--- config.mk ---
export PLATFORM = asap7
export DESIGN_NAME = uart_tx_fifo_flat
export DESIGN_NICKNAME = d
export VERILOG_FILES = /design/src/rtl/uart_tx_fifo_if.sv /design/src/rtl/uart_tx_fifo.sv /design/src/flat_wrapper.sv
export SDC_FILE = /design/constraint.sdc
export NUM_CORES = 1
export LEC_CHECK = 0
export ABC_AREA = 1
export BUFFER_PORTS_ARGS = -buffer_cell BUFx2_ASAP7_75t_R
export CAP_MARGIN = 0
export CORE_MARGIN = 2
export CORE_UTILIZATION = 60
export CORNER = WC
export DETAILED_ROUTE_END_ITERATION = 16
export PLACE_DENSITY = 0.89
export SETUP_SLACK_MARGIN = 10.0
export SLEW_MARGIN = 15
export SYNTH_ARGS = -nofsm -noshare
export SYNTH_HDL_FRONTEND = slang
export SYNTH_SLANG_ARGS = --single-unit
--- constraint.sdc ---
# times in ps, capacitances in fF
create_clock -name CLK -period 710 [get_ports CLK]
set_clock_uncertainty 5 [all_clocks]
set_input_delay 106.5 -clock CLK [delete_from_list [all_inputs] [get_ports CLK]]
set_output_delay 106.5 -clock CLK [all_outputs]
set_load 2 [all_outputs]
--- src/rtl/uart_tx_fifo_if.sv ---
// Enqueue-side bus of the UART transmitter: word, request, not-full flag and occupancy.
interface uart_tx_fifo_if #(
  parameter int DATA_W = 8,
  parameter int DEPTH  = 4
);
  logic [DATA_W-1:0]      DATA;
  logic                   EN;
  logic                   READY;
  logic [$clog2(DEPTH):0] LEVEL;

  modport master (output DATA, output EN, input READY, input LEVEL);
  modport slave  (input DATA, input EN, output READY, output LEVEL);
endinterface

--- src/rtl/uart_tx_fifo.sv ---
// UART transmitter with a small transmit FIFO; frame format and bit period are
// captured per word at pop time so mid-frame setting changes apply to the next frame.
module uart_tx_fifo #(
  parameter int DATA_W = 8,
  parameter int DEPTH  = 4,
  parameter int CNT_W  = 16
) (
  input  logic             CLK,
  input  logic             RESET,
  uart_tx_fifo_if.slave    host,
  input  logic [CNT_W-1:0] BIT_TIME,
  input  logic             PARITY_EN,
  input  logic             PARITY_ODD,
  input  logic             STOP2,
  input  logic             MSB_FIRST,
  output logic             BUSY,
  output logic             TX
);
  localparam int AW = $clog2(DEPTH);
  localparam int LW = AW + 1;
  localparam int IW = $clog2(DATA_W);

  typedef enum logic [2:0] {
    ST_IDLE, ST_START, ST_DATA, ST_PARITY, ST_STOP1, ST_STOP2
  } state_t;

  state_t            state_reg, state_next;
  logic [DATA_W-1:0] mem [DEPTH];
  logic [AW-1:0]     wr_ptr_reg, rd_ptr_reg;
  logic [LW-1:0]     count_reg;
  logic [CNT_W-1:0]  bit_cnt_reg, bit_time_reg;
  logic [IW-1:0]     data_idx_reg;
  logic [DATA_W-1:0] shift_reg;
  logic              parity_reg, parity_en_reg, stop2_reg, tx_reg;

  logic              fifo_empty, push, pop, bit_end, last_data, frame_done, cur_bit;
  logic [DATA_W-1:0] head_word, head_rev;

  assign fifo_empty = (count_reg == '0);
  assign host.READY = (count_reg < LW'(DEPTH));
  assign host.LEVEL = count_reg;
  assign push       = host.EN && host.READY;
  assign head_word  = mem[rd_ptr_reg];
  assign bit_end    = (bit_cnt_reg == bit_time_reg);
  assign last_data  = (data_idx_reg == IW'(DATA_W - 1));
  assign BUSY       = (state_reg != ST_IDLE) || !fifo_empty;
  assign TX         = tx_reg;

  // MSB-first words are stored reversed so the data phase always shifts out bit 0.
  generate
    for (genvar gi = 0; gi < DATA_W; gi++) begin : g_rev
      assign head_rev[gi] = head_word[DATA_W-1-gi];
    end
  endgenerate

  always_ff @(posedge CLK) begin
    if (push) begin
      mem[wr_ptr_reg] <= host.DATA;
    end
  end

  always_ff @(posedge CLK) begin
    if (RESET) begin
      state_reg     <= ST_IDLE;
      tx_reg        <= 1'b1;
      wr_ptr_reg    <= '0;
      rd_ptr_reg    <= '0;
      count_reg     <= '0;
      bit_cnt_reg   <= '0;
      bit_time_reg  <= '0;
      data_idx_reg  <= '0;
      shift_reg     <= '0;
      parity_reg    <= 1'b0;
      parity_en_reg <= 1'b0;
      stop2_reg     <= 1'b0;
    end else begin
      state_reg <= state_next;
      tx_reg    <= cur_bit;
      if (push) begin
        wr_ptr_reg <= wr_ptr_reg + AW'(1);
      end
      if (pop) begin
        rd_ptr_reg <= rd_ptr_reg + AW'(1);
      end
      count_reg <= count_reg + LW'(push) - LW'(pop);
      if (state_reg == ST_IDLE || bit_end) begin
        bit_cnt_reg <= '0;
      end else begin
        bit_cnt_reg <= bit_cnt_reg + CNT_W'(1);
      end
      if (pop) begin
        shift_reg     <= MSB_FIRST ? head_rev : head_word;
        parity_reg    <= (^head_word) ^ PARITY_ODD;
        bit_time_reg  <= BIT_TIME;
        parity_en_reg <= PARITY_EN;
        stop2_reg     <= STOP2;
        data_idx_reg  <= '0;
      end else if (state_reg == ST_DATA && bit_end) begin
        shift_reg    <= shift_reg >> 1;
        data_idx_reg <= last_data ? '0 : data_idx_reg + IW'(1);
      end
    end
  end

  always_comb begin
    state_next = state_reg;
    case (state_reg)
      ST_IDLE:   if (!fifo_empty) state_next = ST_START;
      ST_START:  if (bit_end) state_next = ST_DATA;
      ST_DATA:   if (bit_end && last_data) state_next = parity_en_reg ? ST_PARITY : ST_STOP1;
      ST_PARITY: if (bit_end) state_next = ST_STOP1;
      ST_STOP1: begin
        if (bit_end) begin
          if (stop2_reg)       state_next = ST_STOP2;
          else if (fifo_empty) state_next = ST_IDLE;
          else                 state_next = ST_START;
        end
      end
      ST_STOP2:  if (bit_end) state_next = fifo_empty ? ST_IDLE : ST_START;
      default:   state_next = ST_IDLE;
    endcase
  end

  always_comb begin
    frame_done = bit_end && ((state_reg == ST_STOP1 && !stop2_reg) || state_reg == ST_STOP2);
    pop        = !fifo_empty && (state_reg == ST_IDLE || frame_done);
    cur_bit    = 1'b1;
    case (state_reg)
      ST_START:  cur_bit = 1'b0;
      ST_DATA:   cur_bit = shift_reg[0];
      ST_PARITY: cur_bit = parity_reg;
      default:   cur_bit = 1'b1;
    endcase
  end
endmodule

--- src/flat_wrapper.sv ---
// flat-port wrapper written by rule: the top's interface ports become plain ports
module uart_tx_fifo_flat 
#(
  parameter int DATA_W = 8,
  parameter int DEPTH  = 4,
  parameter int CNT_W  = 16
)
  (CLK, RESET, BIT_TIME, PARITY_EN, PARITY_ODD, STOP2, MSB_FIRST, BUSY, TX, host_DATA, host_EN, host_READY, host_LEVEL);
  uart_tx_fifo_if #(.DATA_W(DATA_W), .DEPTH(DEPTH)) host_i ();
  input  logic CLK;
  input  logic RESET;
  input  logic [CNT_W-1:0] BIT_TIME;
  input  logic PARITY_EN;
  input  logic PARITY_ODD;
  input  logic STOP2;
  input  logic MSB_FIRST;
  output logic BUSY;
  output logic TX;
  input wire logic [$bits(host_i.DATA)-1:0] host_DATA;
  input wire logic [$bits(host_i.EN)-1:0] host_EN;
  output wire logic [$bits(host_i.READY)-1:0] host_READY;
  output wire logic [$bits(host_i.LEVEL)-1:0] host_LEVEL;
  assign host_i.DATA = host_DATA;
  assign host_i.EN = host_EN;
  assign host_READY = host_i.READY;
  assign host_LEVEL = host_i.LEVEL;
  uart_tx_fifo #(.DATA_W(DATA_W), .DEPTH(DEPTH), .CNT_W(CNT_W)) u_core (.CLK(CLK), .RESET(RESET), .host(host_i), .BIT_TIME(BIT_TIME), .PARITY_EN(PARITY_EN), .PARITY_ODD(PARITY_ODD), .STOP2(STOP2), .MSB_FIRST(MSB_FIRST), .BUSY(BUSY), .TX(TX));
endmodule
==> flow_summary.rst, run 1 <==
.. list-table::
   :header-rows: 1

   * - Metric
     - Value
   * - Highest attainable clock frequency
     - 1.61 GHz
   * - Clock-pin slew reported for the worst setup and hold paths after clock tree synthesis
     - 67 ps
   * - Setup repair bufs after CTS
     - 0
   * - CTS Sinks
     - 91
   * - Final cell area excluding filler cells
     - 72.7 um2
   * - Final routed wirelength across all metal layers
     - 1.08 mm
   * - Max-cap violations
     - 0
   * - RSZ-0062 raised after global routing
     - false
   * - Fraction of layout cells with a size suffix above 1
     - 28.0%
   * - Slew @ Worst Pin
     - 242 ps
   * - Port Buffers
     - 36
   * - Cell Count, Final, Fillers Out
     - 616
   * - Shortest clock period the worst path allows after layout
     - 622 ps
   * - Run status
     - complete, no violations
   * - Critical Path End Type
     - flip-flop
   * - Post-Place Worst Slack
     - 102 ps
   * - Worst-path fanout max
     - 23
   * - Total congestion overflow after global routing
     - 0
   * - Final Cycle Share
     - 87.6%
   * - Number of CTS-inserted buffers
     - 9
   * - Sequential share of the synthesized area
     - 39.4%
   * - Cells after synthesis
     - 508
   * - Die X
     - 14.6 um
   * - Placed cell areas
     - 70.5 um2
   * - Library cells used by synthesis
     - 35
   * - Initial standard-cell utilization of the core
     - 62.3%
   * - Clock network latency to the later pin of the worst-skew pair
     - 106 ps
   * - Total power density per cell area
     - 8840 nW/um2
   * - Number of hold violations in the final report
     - 0
   * - Total negative setup slack
     - 0 ps
   * - Level count of the clock H-tree
     - 3
   * - Master cell of the clock root buffer
     - BUFx2_ASAP7_75t_R
   * - Slack of the critical path
     - 88.1 ps
   * - Largest voltage drop on the vdd net
     - 4.88 mV
   * - Number of buffers inserted for hold repair after clock tree synthesis
     - 0
   * - Global Route Usage Sum
     - 6.36%
   * - Overall die height
     - 14.6 um
   * - Worst hold slack
     - 19.0 ps
   * - Crit-path cells
     - XOR2x1, NOR2x1, AND2x4, NAND3x2, NOR2x2, AOI21x1, NOR2x2, INVx3, BUFx5, OAI21x1, AOI21x1
   * - Post-detailed-route DRC marker count
     - 0
   * - Maximum number of pins on one net before global-route repair
     - 27
   * - Vias per Instance
     - 6.73
   * - Final estimated routing congestion in global placement
     - 0.546
   * - Number of vias in the routed layout
     - 4147
   * - Post-synthesis average cell area
     - 0.133 um2
   * - Total of warnings raised by yosys
     - 1
   * - Layout overhead on the synthesized area
     - 7.90%
   * - Proportion of synthesized flip-flops having asynchronous set or reset
     - 0%
   * - DIE AREA
     - 213 um2
   * - Nets@finish
     - 568
   * - Floorplan Core Area
     - 108 um2
   * - Cell family with the largest share of critical-path delay
     - simple AND/OR/NAND/NOR gates
   * - Setup-failing EPs final
     - 0
   * - Critical path buffer and inverter count
     - 2
   * - Syn_nets
     - 540
   * - #FFs+latches synth
     - 91
   * - Flip-flop count of the largest register, all copies and words added
     - 32
   * - Launching element type of the critical path
     - flip-flop
   * - Vias in the first global route
     - 3997
   * - Delay of the slowest critical-path stage
     - 117 ps
   * - Number of antenna cells inserted
     - 0
   * - Slew Limit Fails
     - 0
   * - DRT iter0 DRCs
     - 79
   * - Half-perimeter wire length of the detailed placement result
     - 824 um
   * - Data arrival time of the worst path
     - 698 ps
   * - Cell count after placement
     - 601
   * - Top-level port count
     - 37
   * - Placement Rows
     - 38
   * - TritonCTS clock tree
     - built
   * - Netlist area before placement
     - 67.3 um2
   * - Average wire per cell in the routed design
     - 1.75 um
   * - Worst endpoint required time
     - 786 ps
   * - Resized cells post-CTS
     - 0
   * - Leakage power
     - 814 nW
   * - Highest-delay cell along the critical path
     - DFFHQNx1_ASAP7_75t_R
   * - First-pass GRT wire length
     - 1.80 mm
   * - Clk buf depth
     - 2
   * - Post-synth top flop
     - DFFHQNx1_ASAP7_75t_R
   * - Setup Crit Path Kind
     - reg -> reg
   * - Type of the tightest min-delay check
     - in -> reg
   * - Detailed-router iteration count before antenna repair
     - 4
   * - Number of antenna-violating nets in the routed design
     - 0
   * - Worst max-slew margin expressed relative to the limit
     - 24.5%
-- synthesized netlist by cell type (2+ instances only) --
| master | number | area, um2 |
|---|---|---|
| AND2x2_ASAP7_75t_R | 22 | 1.92 |
| AND3x1_ASAP7_75t_R | 22 | 1.92 |
| AND4x1_ASAP7_75t_R | 3 | 0.306 |
| AO21x1_ASAP7_75t_R | 51 | 4.46 |
| AOI21x1_ASAP7_75t_R | 34 | 3.97 |
| AOI22x1_ASAP7_75t_R | 2 | 0.292 |
| BUFx2_ASAP7_75t_R | 14 | 1.02 |
| BUFx3_ASAP7_75t_R | 5 | 0.437 |
| BUFx6f_ASAP7_75t_R | 4 | 0.583 |
| DFFHQNx1_ASAP7_75t_R | 91 | 26.5 |
| INVx1_ASAP7_75t_R | 47 | 2.06 |
| INVx2_ASAP7_75t_R | 2 | 0.117 |
| NAND2x1_ASAP7_75t_R | 36 | 3.15 |
| NAND3x1_ASAP7_75t_R | 7 | 1.12 |
| NOR2x1_ASAP7_75t_R | 56 | 4.90 |
| NOR2x2_ASAP7_75t_R | 5 | 0.729 |
| NOR3x1_ASAP7_75t_R | 8 | 1.28 |
| OA211x2_ASAP7_75t_R | 2 | 0.233 |
| OA21x2_ASAP7_75t_R | 40 | 4.08 |
| OA22x2_ASAP7_75t_R | 2 | 0.292 |
| OAI21x1_ASAP7_75t_R | 14 | 1.63 |
| OAI22x1_ASAP7_75t_R | 5 | 0.729 |
| OR3x1_ASAP7_75t_R | 4 | 0.350 |
| XNOR2x2_ASAP7_75t_R | 9 | 1.44 |
| XOR2x1_ASAP7_75t_R | 4 | 0.700 |
| XOR2x2_ASAP7_75t_R | 10 | 1.60 |
-- metal layers --
| metal | vias to the layer above | track usage [%] | wire length (um) |
|---|---|---|---|
| M5 | 0 | 1.50 | 24 |
| M1 | 1721 | - | - |
| M6 | 0 | 0 | 0 |
| M7 | - | 0 | 0 |
| M3 | 197 | 12.9 | 542 |
| M4 | 32 | 2.92 | 108 |
| M2 | 2197 | 13.6 | 404 |
-- report_power, final --
part / leakage (nW) / switching, mW / internal, mW
Sequential: 258 / 0.0376 / 0.200
Combinational: 515 / 0.156 / 0.164
Clock: 41.1 / 0.0388 / 0.0457
-- area by class of cell --
cell class | instances | area, um2
Inverter | 50 | 2.25
Sequential cell | 91 | 26.5
Fill cell | 521 | 35.4
Clock buffer | 14 | 2.11
Multi-Input combinational cell | 344 | 36.5
Clock inverter | 1 | 0.0729
Timing Repair Buffer | 40 | 2.96
Tap cell | 76 | 2.22
-- cells by family (layout without fill, tap and decap cells) --
logic type / Yosys count / count (layout) / share of synthesized area (%)
simple gates: 168 / 168 / 24.5
buf+inv: 73 / 105 / 6.37
compound gates: 152 / 152 / 23.9
xor+xnor: 23 / 23 / 5.57
flops: 91 / 91 / 39.4
fa+ha+maj: 1 / 1 / 0.303
-- cells in the final DEF (no fill, tap or decap), drive strengths merged --
cell and instances:
NOR3 8, AND3 22, OAI21 14, NAND2 37, INV 51, AND4 3, NOR2 61, AOI21 34
DFFHQN 91, AOI221 1, OR3 4, AOI211 1, XOR2 14, BUF 54, XNOR2 9, AND2 23
OA22 2, OA211 2, NAND3 8, AOI22 2, FA 1, OR4 1, OR5 1, OA21 40
AO21 51, OAI22 5
-- final timing paths --
check / slack [ps] / from / cells past startpoint / to
worst max-delay path: 88 / u_core.bit_cnt_reg[13] / 11 / u_core.bit_time_reg[8]
worst min-delay path: 19 / BIT_TIME[9] / 2 / u_core.bit_time_reg[9]
worst max register to register: 88 / u_core.bit_cnt_reg[13] / 11 / u_core.bit_time_reg[8]
worst min register to register: 83 / u_core.shift_reg[1] / 1 / u_core.shift_reg[1]
-- stage by stage --
stage          util, %  total power [mW]
2_1_floorplan        -             0.539
3_3_place_gp      65.2             0.558
3_5_place_dp      65.2             0.565
4_1_cts           67.2             0.645
5_1_grt           67.2             0.666
6_report          67.2             0.642
Power figures use the tool's default switching activity.
==> run 2, diff against run 1 <==
CORE_MARGIN = default   (was 2)
==> run 2 against run 1 <==
Sequential power about the same. Routed wire length decreased by 1.6%. Clock-buffer cell count decreased by 1. Non-clock buffer count unchanged. Worst hold slack got worse by 2.0 ps. Critical path depth decreased by 1. Die area decreased by 26%. Cell count unchanged. Sequential share of layout area increased by 0.27 points. Highest routed layer unchanged. Combinational power about the same.
==> flow_summary.rst, run 2 (synthesis gave the netlist of run 1 again) <==
.. list-table::
   :header-rows: 1

   * - Metric
     - Value
   * - Worst r2r path cells
     - 10
   * - First-pass GRT wire length
     - 1.80 mm
   * - End point of the critical path
     - u_core.host.LEVEL[1]
   * - Cell count after placement
     - 601
   * - Endpoint of the worst register-to-register path
     - u_core.host.LEVEL[1]
   * - Nets@finish
     - 568
   * - Setup Crit Path Kind
     - reg -> reg
   * - Master cell of the clock root buffer
     - BUFx2_ASAP7_75t_R
   * - Number of CTS-inserted buffers
     - 9
   * - Number of buffers inserted for hold repair after clock tree synthesis
     - 0
   * - Critical Path End Type
     - flip-flop
   * - Number of antenna-violating nets in the routed design
     - 0
   * - Commonest non-fill, non-tap cell in the layout
     - DFFHQNx1_ASAP7_75t_R
   * - DRT iter0 DRCs
     - 58
   * - PnR Total Power
     - 0.627 mW
   * - Maximum number of pins on one net before global-route repair
     - 29
   * - Floorplan Core Area
     - 108 um2
   * - Die X
     - 12.6 um
   * - Post-detailed-route DRC marker count
     - 0
   * - Setup-failing EPs final
     - 0
   * - RSZ-0062 raised after global routing
     - false
   * - Highest attainable clock frequency
     - 1.61 GHz
   * - Timing startpoint of the critical path
     - u_core.bit_cnt_reg[5]
   * - Final Cycle Share
     - 87.3%
   * - Layout overhead on the synthesized area
     - 7.13%
   * - Number of hold violations in the final report
     - 0
   * - Clock-pin slew reported for the worst setup and hold paths after clock tree synthesis
     - 68 ps
   * - Utilization after layout
     - 66.8%
   * - Vias per Instance
     - 6.68
   * - Max-cap violations
     - 0
   * - Launching element type of the critical path
     - flip-flop
   * - Initial standard-cell utilization of the core
     - 62.3%
   * - Cell Count, Final, Fillers Out
     - 616
   * - Fraction of layout cells with a size suffix above 1
     - 28.0%
   * - Flop-to-flop setup slack
     - 90 ps
   * - Resized cells post-CTS
     - 0
   * - Vias in the first global route
     - 4009
   * - Run status
     - complete, no violations
   * - Final routed wirelength across all metal layers
     - 1.06 mm
   * - Clock network latency to the later pin of the worst-skew pair
     - 106 ps
   * - Slew @ Worst Pin
     - 243 ps
   * - Worst-path fanout max
     - 7
   * - Number of vias in the routed layout
     - 4115
   * - Detailed-router iteration count before antenna repair
     - 3
   * - Worst max-slew margin expressed relative to the limit
     - 24.0%
   * - Average wire per cell in the routed design
     - 1.72 um
   * - Level count of the clock H-tree
     - 3
   * - M3 Use GR
     - 16.7%
   * - Shortest clock period the worst path allows after layout
     - 620 ps
   * - Overall die height
     - 12.6 um
   * - Port Buffers
     - 36
   * - Flip-flop count of the largest register, all copies and words added
     - 32
   * - Total congestion overflow after global routing
     - 0
   * - Worst hold slack
     - 17.0 ps
   * - Half-perimeter wire length of the detailed placement result
     - 784 um
   * - TritonCTS clock tree
     - built
   * - Top-level port count
     - 37
   * - Placement Rows
     - 38
   * - Type of the tightest min-delay check
     - in -> reg
   * - M4 Use GR
     - 2.79%
   * - Total power density per cell area
     - 8690 nW/um2
   * - M2 track demand over resource
     - 19.4%
   * - Number of antenna cells inserted
     - 0
   * - Setup repair bufs after CTS
     - 0
   * - Data arrival time of the worst path
     - 695 ps
   * - Global Route Usage Sum
     - 8.56%
   * - CTS Sinks
     - 91
   * - Final estimated routing congestion in global placement
     - 0.519
   * - Largest voltage drop on the vdd net
     - 3.69 mV
   * - Slew Limit Fails
     - 0
   * - R2r startpoint
     - u_core.bit_cnt_reg[5]
   * - DIE AREA
     - 159 um2
   * - Clk buf depth
     - 2
   * - Busiest layer in global routing
     - M2
   * - Leakage power
     - 801 nW
   * - Total negative setup slack
     - 0 ps
   * - Worst endpoint required time
     - 785 ps
   * - Top library cells by usage in the layout, fill and taps aside
     - DFFHQNx1_ASAP7_75t_R (91), NOR2x1_ASAP7_75t_R (56), AO21x1_ASAP7_75t_R (51), BUFx2_ASAP7_75t_R (49), INVx1_ASAP7_75t_R (47)
run 2: cell count changes in the layout (fill, tap and decap cells not counted), sizes merged:
cell / previous run / this run
INV: 51 / 52
BUF: 54 / 53
run 2: per-layer routing:
layer	wire length, um	up-vias
M7	0	-
M6	0	0
M5	32	0
M4	81	34
M3	514	169
M2	433	2192
M1	-	1720
run 2: worst max-delay path: stages (launching register included):
cell	delay (ps)
DFFHQNx1_ASAP7_75t_R	121
XNOR2x2_ASAP7_75t_R	69
AND4x1_ASAP7_75t_R	35
NAND2x2_ASAP7_75t_R	28
NOR2x2_ASAP7_75t_R	24
AOI21x1_ASAP7_75t_R	70
NOR2x2_ASAP7_75t_R	52
AND2x2_ASAP7_75t_R	49
OA21x2_ASAP7_75t_R	41
FAx1_ASAP7_75t_R	74
NOR2x1_ASAP7_75t_R	23
run 2: layout make-up:
type                            instances  area (um2)
Tap cell                               76        2.22
Clock buffer                           13        1.49
Sequential cell                        91        26.5
Clock inverter                          2       0.175
Inverter                               50        2.25
Multi-Input combinational cell        344        36.5
Timing Repair Buffer                   40        2.96
Fill cell                             534        35.9
run 2: worst min-delay path by stage:
stage	depth (start not counted)	startpoint	to	slack, ps
2_1_floorplan	1	u_core.bit_time_reg[8]	u_core.bit_time_reg[8]	76
3_3_place_gp	1	u_core.bit_time_reg[8]	u_core.bit_time_reg[8]	81
3_5_place_dp	1	u_core.bit_time_reg[8]	u_core.bit_time_reg[8]	80
4_1_cts	3	BIT_TIME[8]	u_core.bit_time_reg[8]	13
5_1_grt	3	BIT_TIME[8]	u_core.bit_time_reg[8]	2
6_report	3	BIT_TIME[8]	u_core.bit_time_reg[8]	17
run 2: where the power goes:
part | total, mW | switching, mW | internal (mW) | leakage (nW)
Combinational | 0.320 | 0.156 | 0.163 | 515
Clock | 0.0699 | 0.0398 | 0.0301 | 28.3
Sequential | 0.238 | 0.0372 | 0.200 | 258
Total | 0.627 | 0.233 | 0.394 | 801
run 2: stage by stage:
step,setup slack (ps),area (um2)
2_1_floorplan,144,67.3
3_3_place_gp,124,70.5
3_5_place_dp,109,70.5
4_1_cts,89.8,72.1
5_1_grt,67.7,72.1
6_report,90.0,72.1
==> run 3, diff against run 2 <==
CTS_BUF_LIST = BUFx16f_ASAP7_75t_R   (was default)
==> run 3 against run 2 <==
Core utilization rose by 1.7 points. Critical endpoint is now u_core.bit_time_reg[8]. Sequential share of layout area decreased by 0.93 points. Clock power up 79%. Critical path depth stayed put. Critical path type unchanged.
==> flow_summary.rst, run 3 (synthesis gave the netlist of run 1 again) <==
.. list-table::
   :header-rows: 1

   * - Metric
     - Value
   * - Largest voltage drop on the vdd net
     - 4.88 mV
   * - Number of CTS-inserted buffers
     - 9
   * - Fraction of layout cells with a size suffix above 1
     - 27.8%
   * - DRT iter0 DRCs
     - 85
   * - Cell count after placement
     - 601
   * - Clock-pin slew reported for the worst setup and hold paths after clock tree synthesis
     - 17 ps
   * - Total power density per cell area
     - 9260 nW/um2
   * - DIE AREA
     - 159 um2
   * - Final estimated routing congestion in global placement
     - 0.519
   * - Resized cells post-CTS
     - 0
   * - CTS Sinks
     - 91
   * - PnR Total Power
     - 0.685 mW
   * - Number of buffers inserted for hold repair after clock tree synthesis
     - 0
   * - Run status
     - complete, no violations
   * - Setup repair bufs after CTS
     - 0
   * - Worst-path fanout max
     - 28
   * - TritonCTS clock tree
     - built
   * - RSZ-0062 raised after global routing
     - false
   * - Worst hold slack
     - 71.8 ps
   * - Placement Rows
     - 38
   * - Highest attainable clock frequency
     - 1.64 GHz
   * - Data arrival time of the worst path
     - 649 ps
   * - Detailed-router iteration count before antenna repair
     - 4
   * - Overall die height
     - 12.6 um
   * - Clk buf depth
     - 2
   * - Port Buffers
     - 36
   * - Setup Crit Path Kind
     - reg -> reg
   * - Die X
     - 12.6 um
   * - Number of vias in the routed layout
     - 4160
   * - Shortest clock period the worst path allows after layout
     - 611 ps
   * - Level count of the clock H-tree
     - 3
   * - Layout overhead on the synthesized area
     - 9.92%
   * - Critical Path End Type
     - flip-flop
   * - Average wire per cell in the routed design
     - 1.75 um
   * - Total negative setup slack
     - 0 ps
   * - Total congestion overflow after global routing
     - 0
   * - Commonest non-fill, non-tap cell in the layout
     - DFFHQNx1_ASAP7_75t_R
   * - Top library cells by usage in the layout, fill and taps aside
     - DFFHQNx1_ASAP7_75t_R (91), NOR2x1_ASAP7_75t_R (56), AO21x1_ASAP7_75t_R (51), INVx1_ASAP7_75t_R (48), OA21x2_ASAP7_75t_R (40)
   * - Setup-failing EPs final
     - 0
   * - Nets@finish
     - 568
   * - Top-level port count
     - 37
   * - Vias in the first global route
     - 4020
   * - First-pass GRT wire length
     - 1.82 mm
   * - Number of antenna cells inserted
     - 0
   * - Master cell of the clock root buffer
     - BUFx16f_ASAP7_75t_R
   * - Max-cap violations
     - 0
   * - Maximum number of pins on one net before global-route repair
     - 29
   * - Flip-flop count of the largest register, all copies and words added
     - 32
   * - Half-perimeter wire length of the detailed placement result
     - 784 um
   * - Number of antenna-violating nets in the routed design
     - 0
   * - Vias per Instance
     - 6.75
   * - Post-detailed-route DRC marker count
     - 0
   * - Global Route Usage Sum
     - 8.68%
   * - Worst endpoint required time
     - 748 ps
   * - Worst max-slew margin expressed relative to the limit
     - 25.5%
   * - Type of the tightest min-delay check
     - in -> reg
   * - Floorplan Core Area
     - 108 um2
   * - Final routed wirelength across all metal layers
     - 1.08 mm
   * - Final Cycle Share
     - 86.0%
   * - Leakage power
     - 848 nW
   * - Slew @ Worst Pin
     - 238 ps
   * - Cell Count, Final, Fillers Out
     - 616
   * - Launching element type of the critical path
     - flip-flop
   * - Initial standard-cell utilization of the core
     - 62.3%
   * - Clock network latency to the later pin of the worst-skew pair
     - 68 ps
   * - Slew Limit Fails
     - 0
   * - Number of hold violations in the final report
     - 0
[run 3: layout make-up]
class | count | area, um2
multi-input combinational | 344 | 36.5
fill | 515 | 34.0
sequential | 91 | 26.5
clock buffer | 10 | 3.21
timing repair buffer | 40 | 2.96
inverter | 50 | 2.25
tap | 76 | 2.22
clock inverter | 5 | 0.335
[run 3: worst paths after layout]
path,to,cells past startpoint,startpoint,slack (ps)
setup / recovery,u_core.bit_time_reg[8],10,u_core.bit_cnt_reg[10],99
hold reg to reg,u_core.bit_time_reg[8],1,u_core.bit_time_reg[8],82
setup reg to reg,u_core.bit_time_reg[8],10,u_core.bit_cnt_reg[10],99
hold / removal,u_core.bit_time_reg[8],3,BIT_TIME[8],72
[run 3: critical path, cell delays in order (launching register included)]
cell,delay [ps]
DFFHQNx1_ASAP7_75t_R,105
XOR2x2_ASAP7_75t_R,65
NOR2x1_ASAP7_75t_R,24
NAND3x2_ASAP7_75t_R,38
NOR2x2_ASAP7_75t_R,30
AOI21x1_ASAP7_75t_R,70
NOR2x2_ASAP7_75t_R,52
INVx3_ASAP7_75t_R,51
BUFx5_ASAP7_75t_R,76
OAI21x1_ASAP7_75t_R,29
AOI21x1_ASAP7_75t_R,25
[run 3: report_power, final]
part	internal (mW)	leakage [nW]	switching, mW
registers	0.202	258	0.0374
clock network	0.0773	75.3	0.0474
logic	0.163	515	0.156
total	0.443	848	0.241
[run 3: routing by layer]
layer	wire (um)	track usage (%)	share of wire, %
M2	430	19.6	40
M3	519	16.9	48
M4	92	3.08	8.6
M5	32	2.98	3.0
M6	0	0	0
M7	0	0	0
[run 3: stage by stage]
step / utilization (%) / setup WS (ps) / instance area [um2]
after global placement: 65.2 / 124 / 70.5
final: 68.5 / 99.2 / 74.0
after global routing: 68.5 / 76.8 / 74.0
after detailed placement: 65.2 / 109 / 70.5
after floorplan: - / 144 / 67.3
after CTS: 68.5 / 100 / 74.0
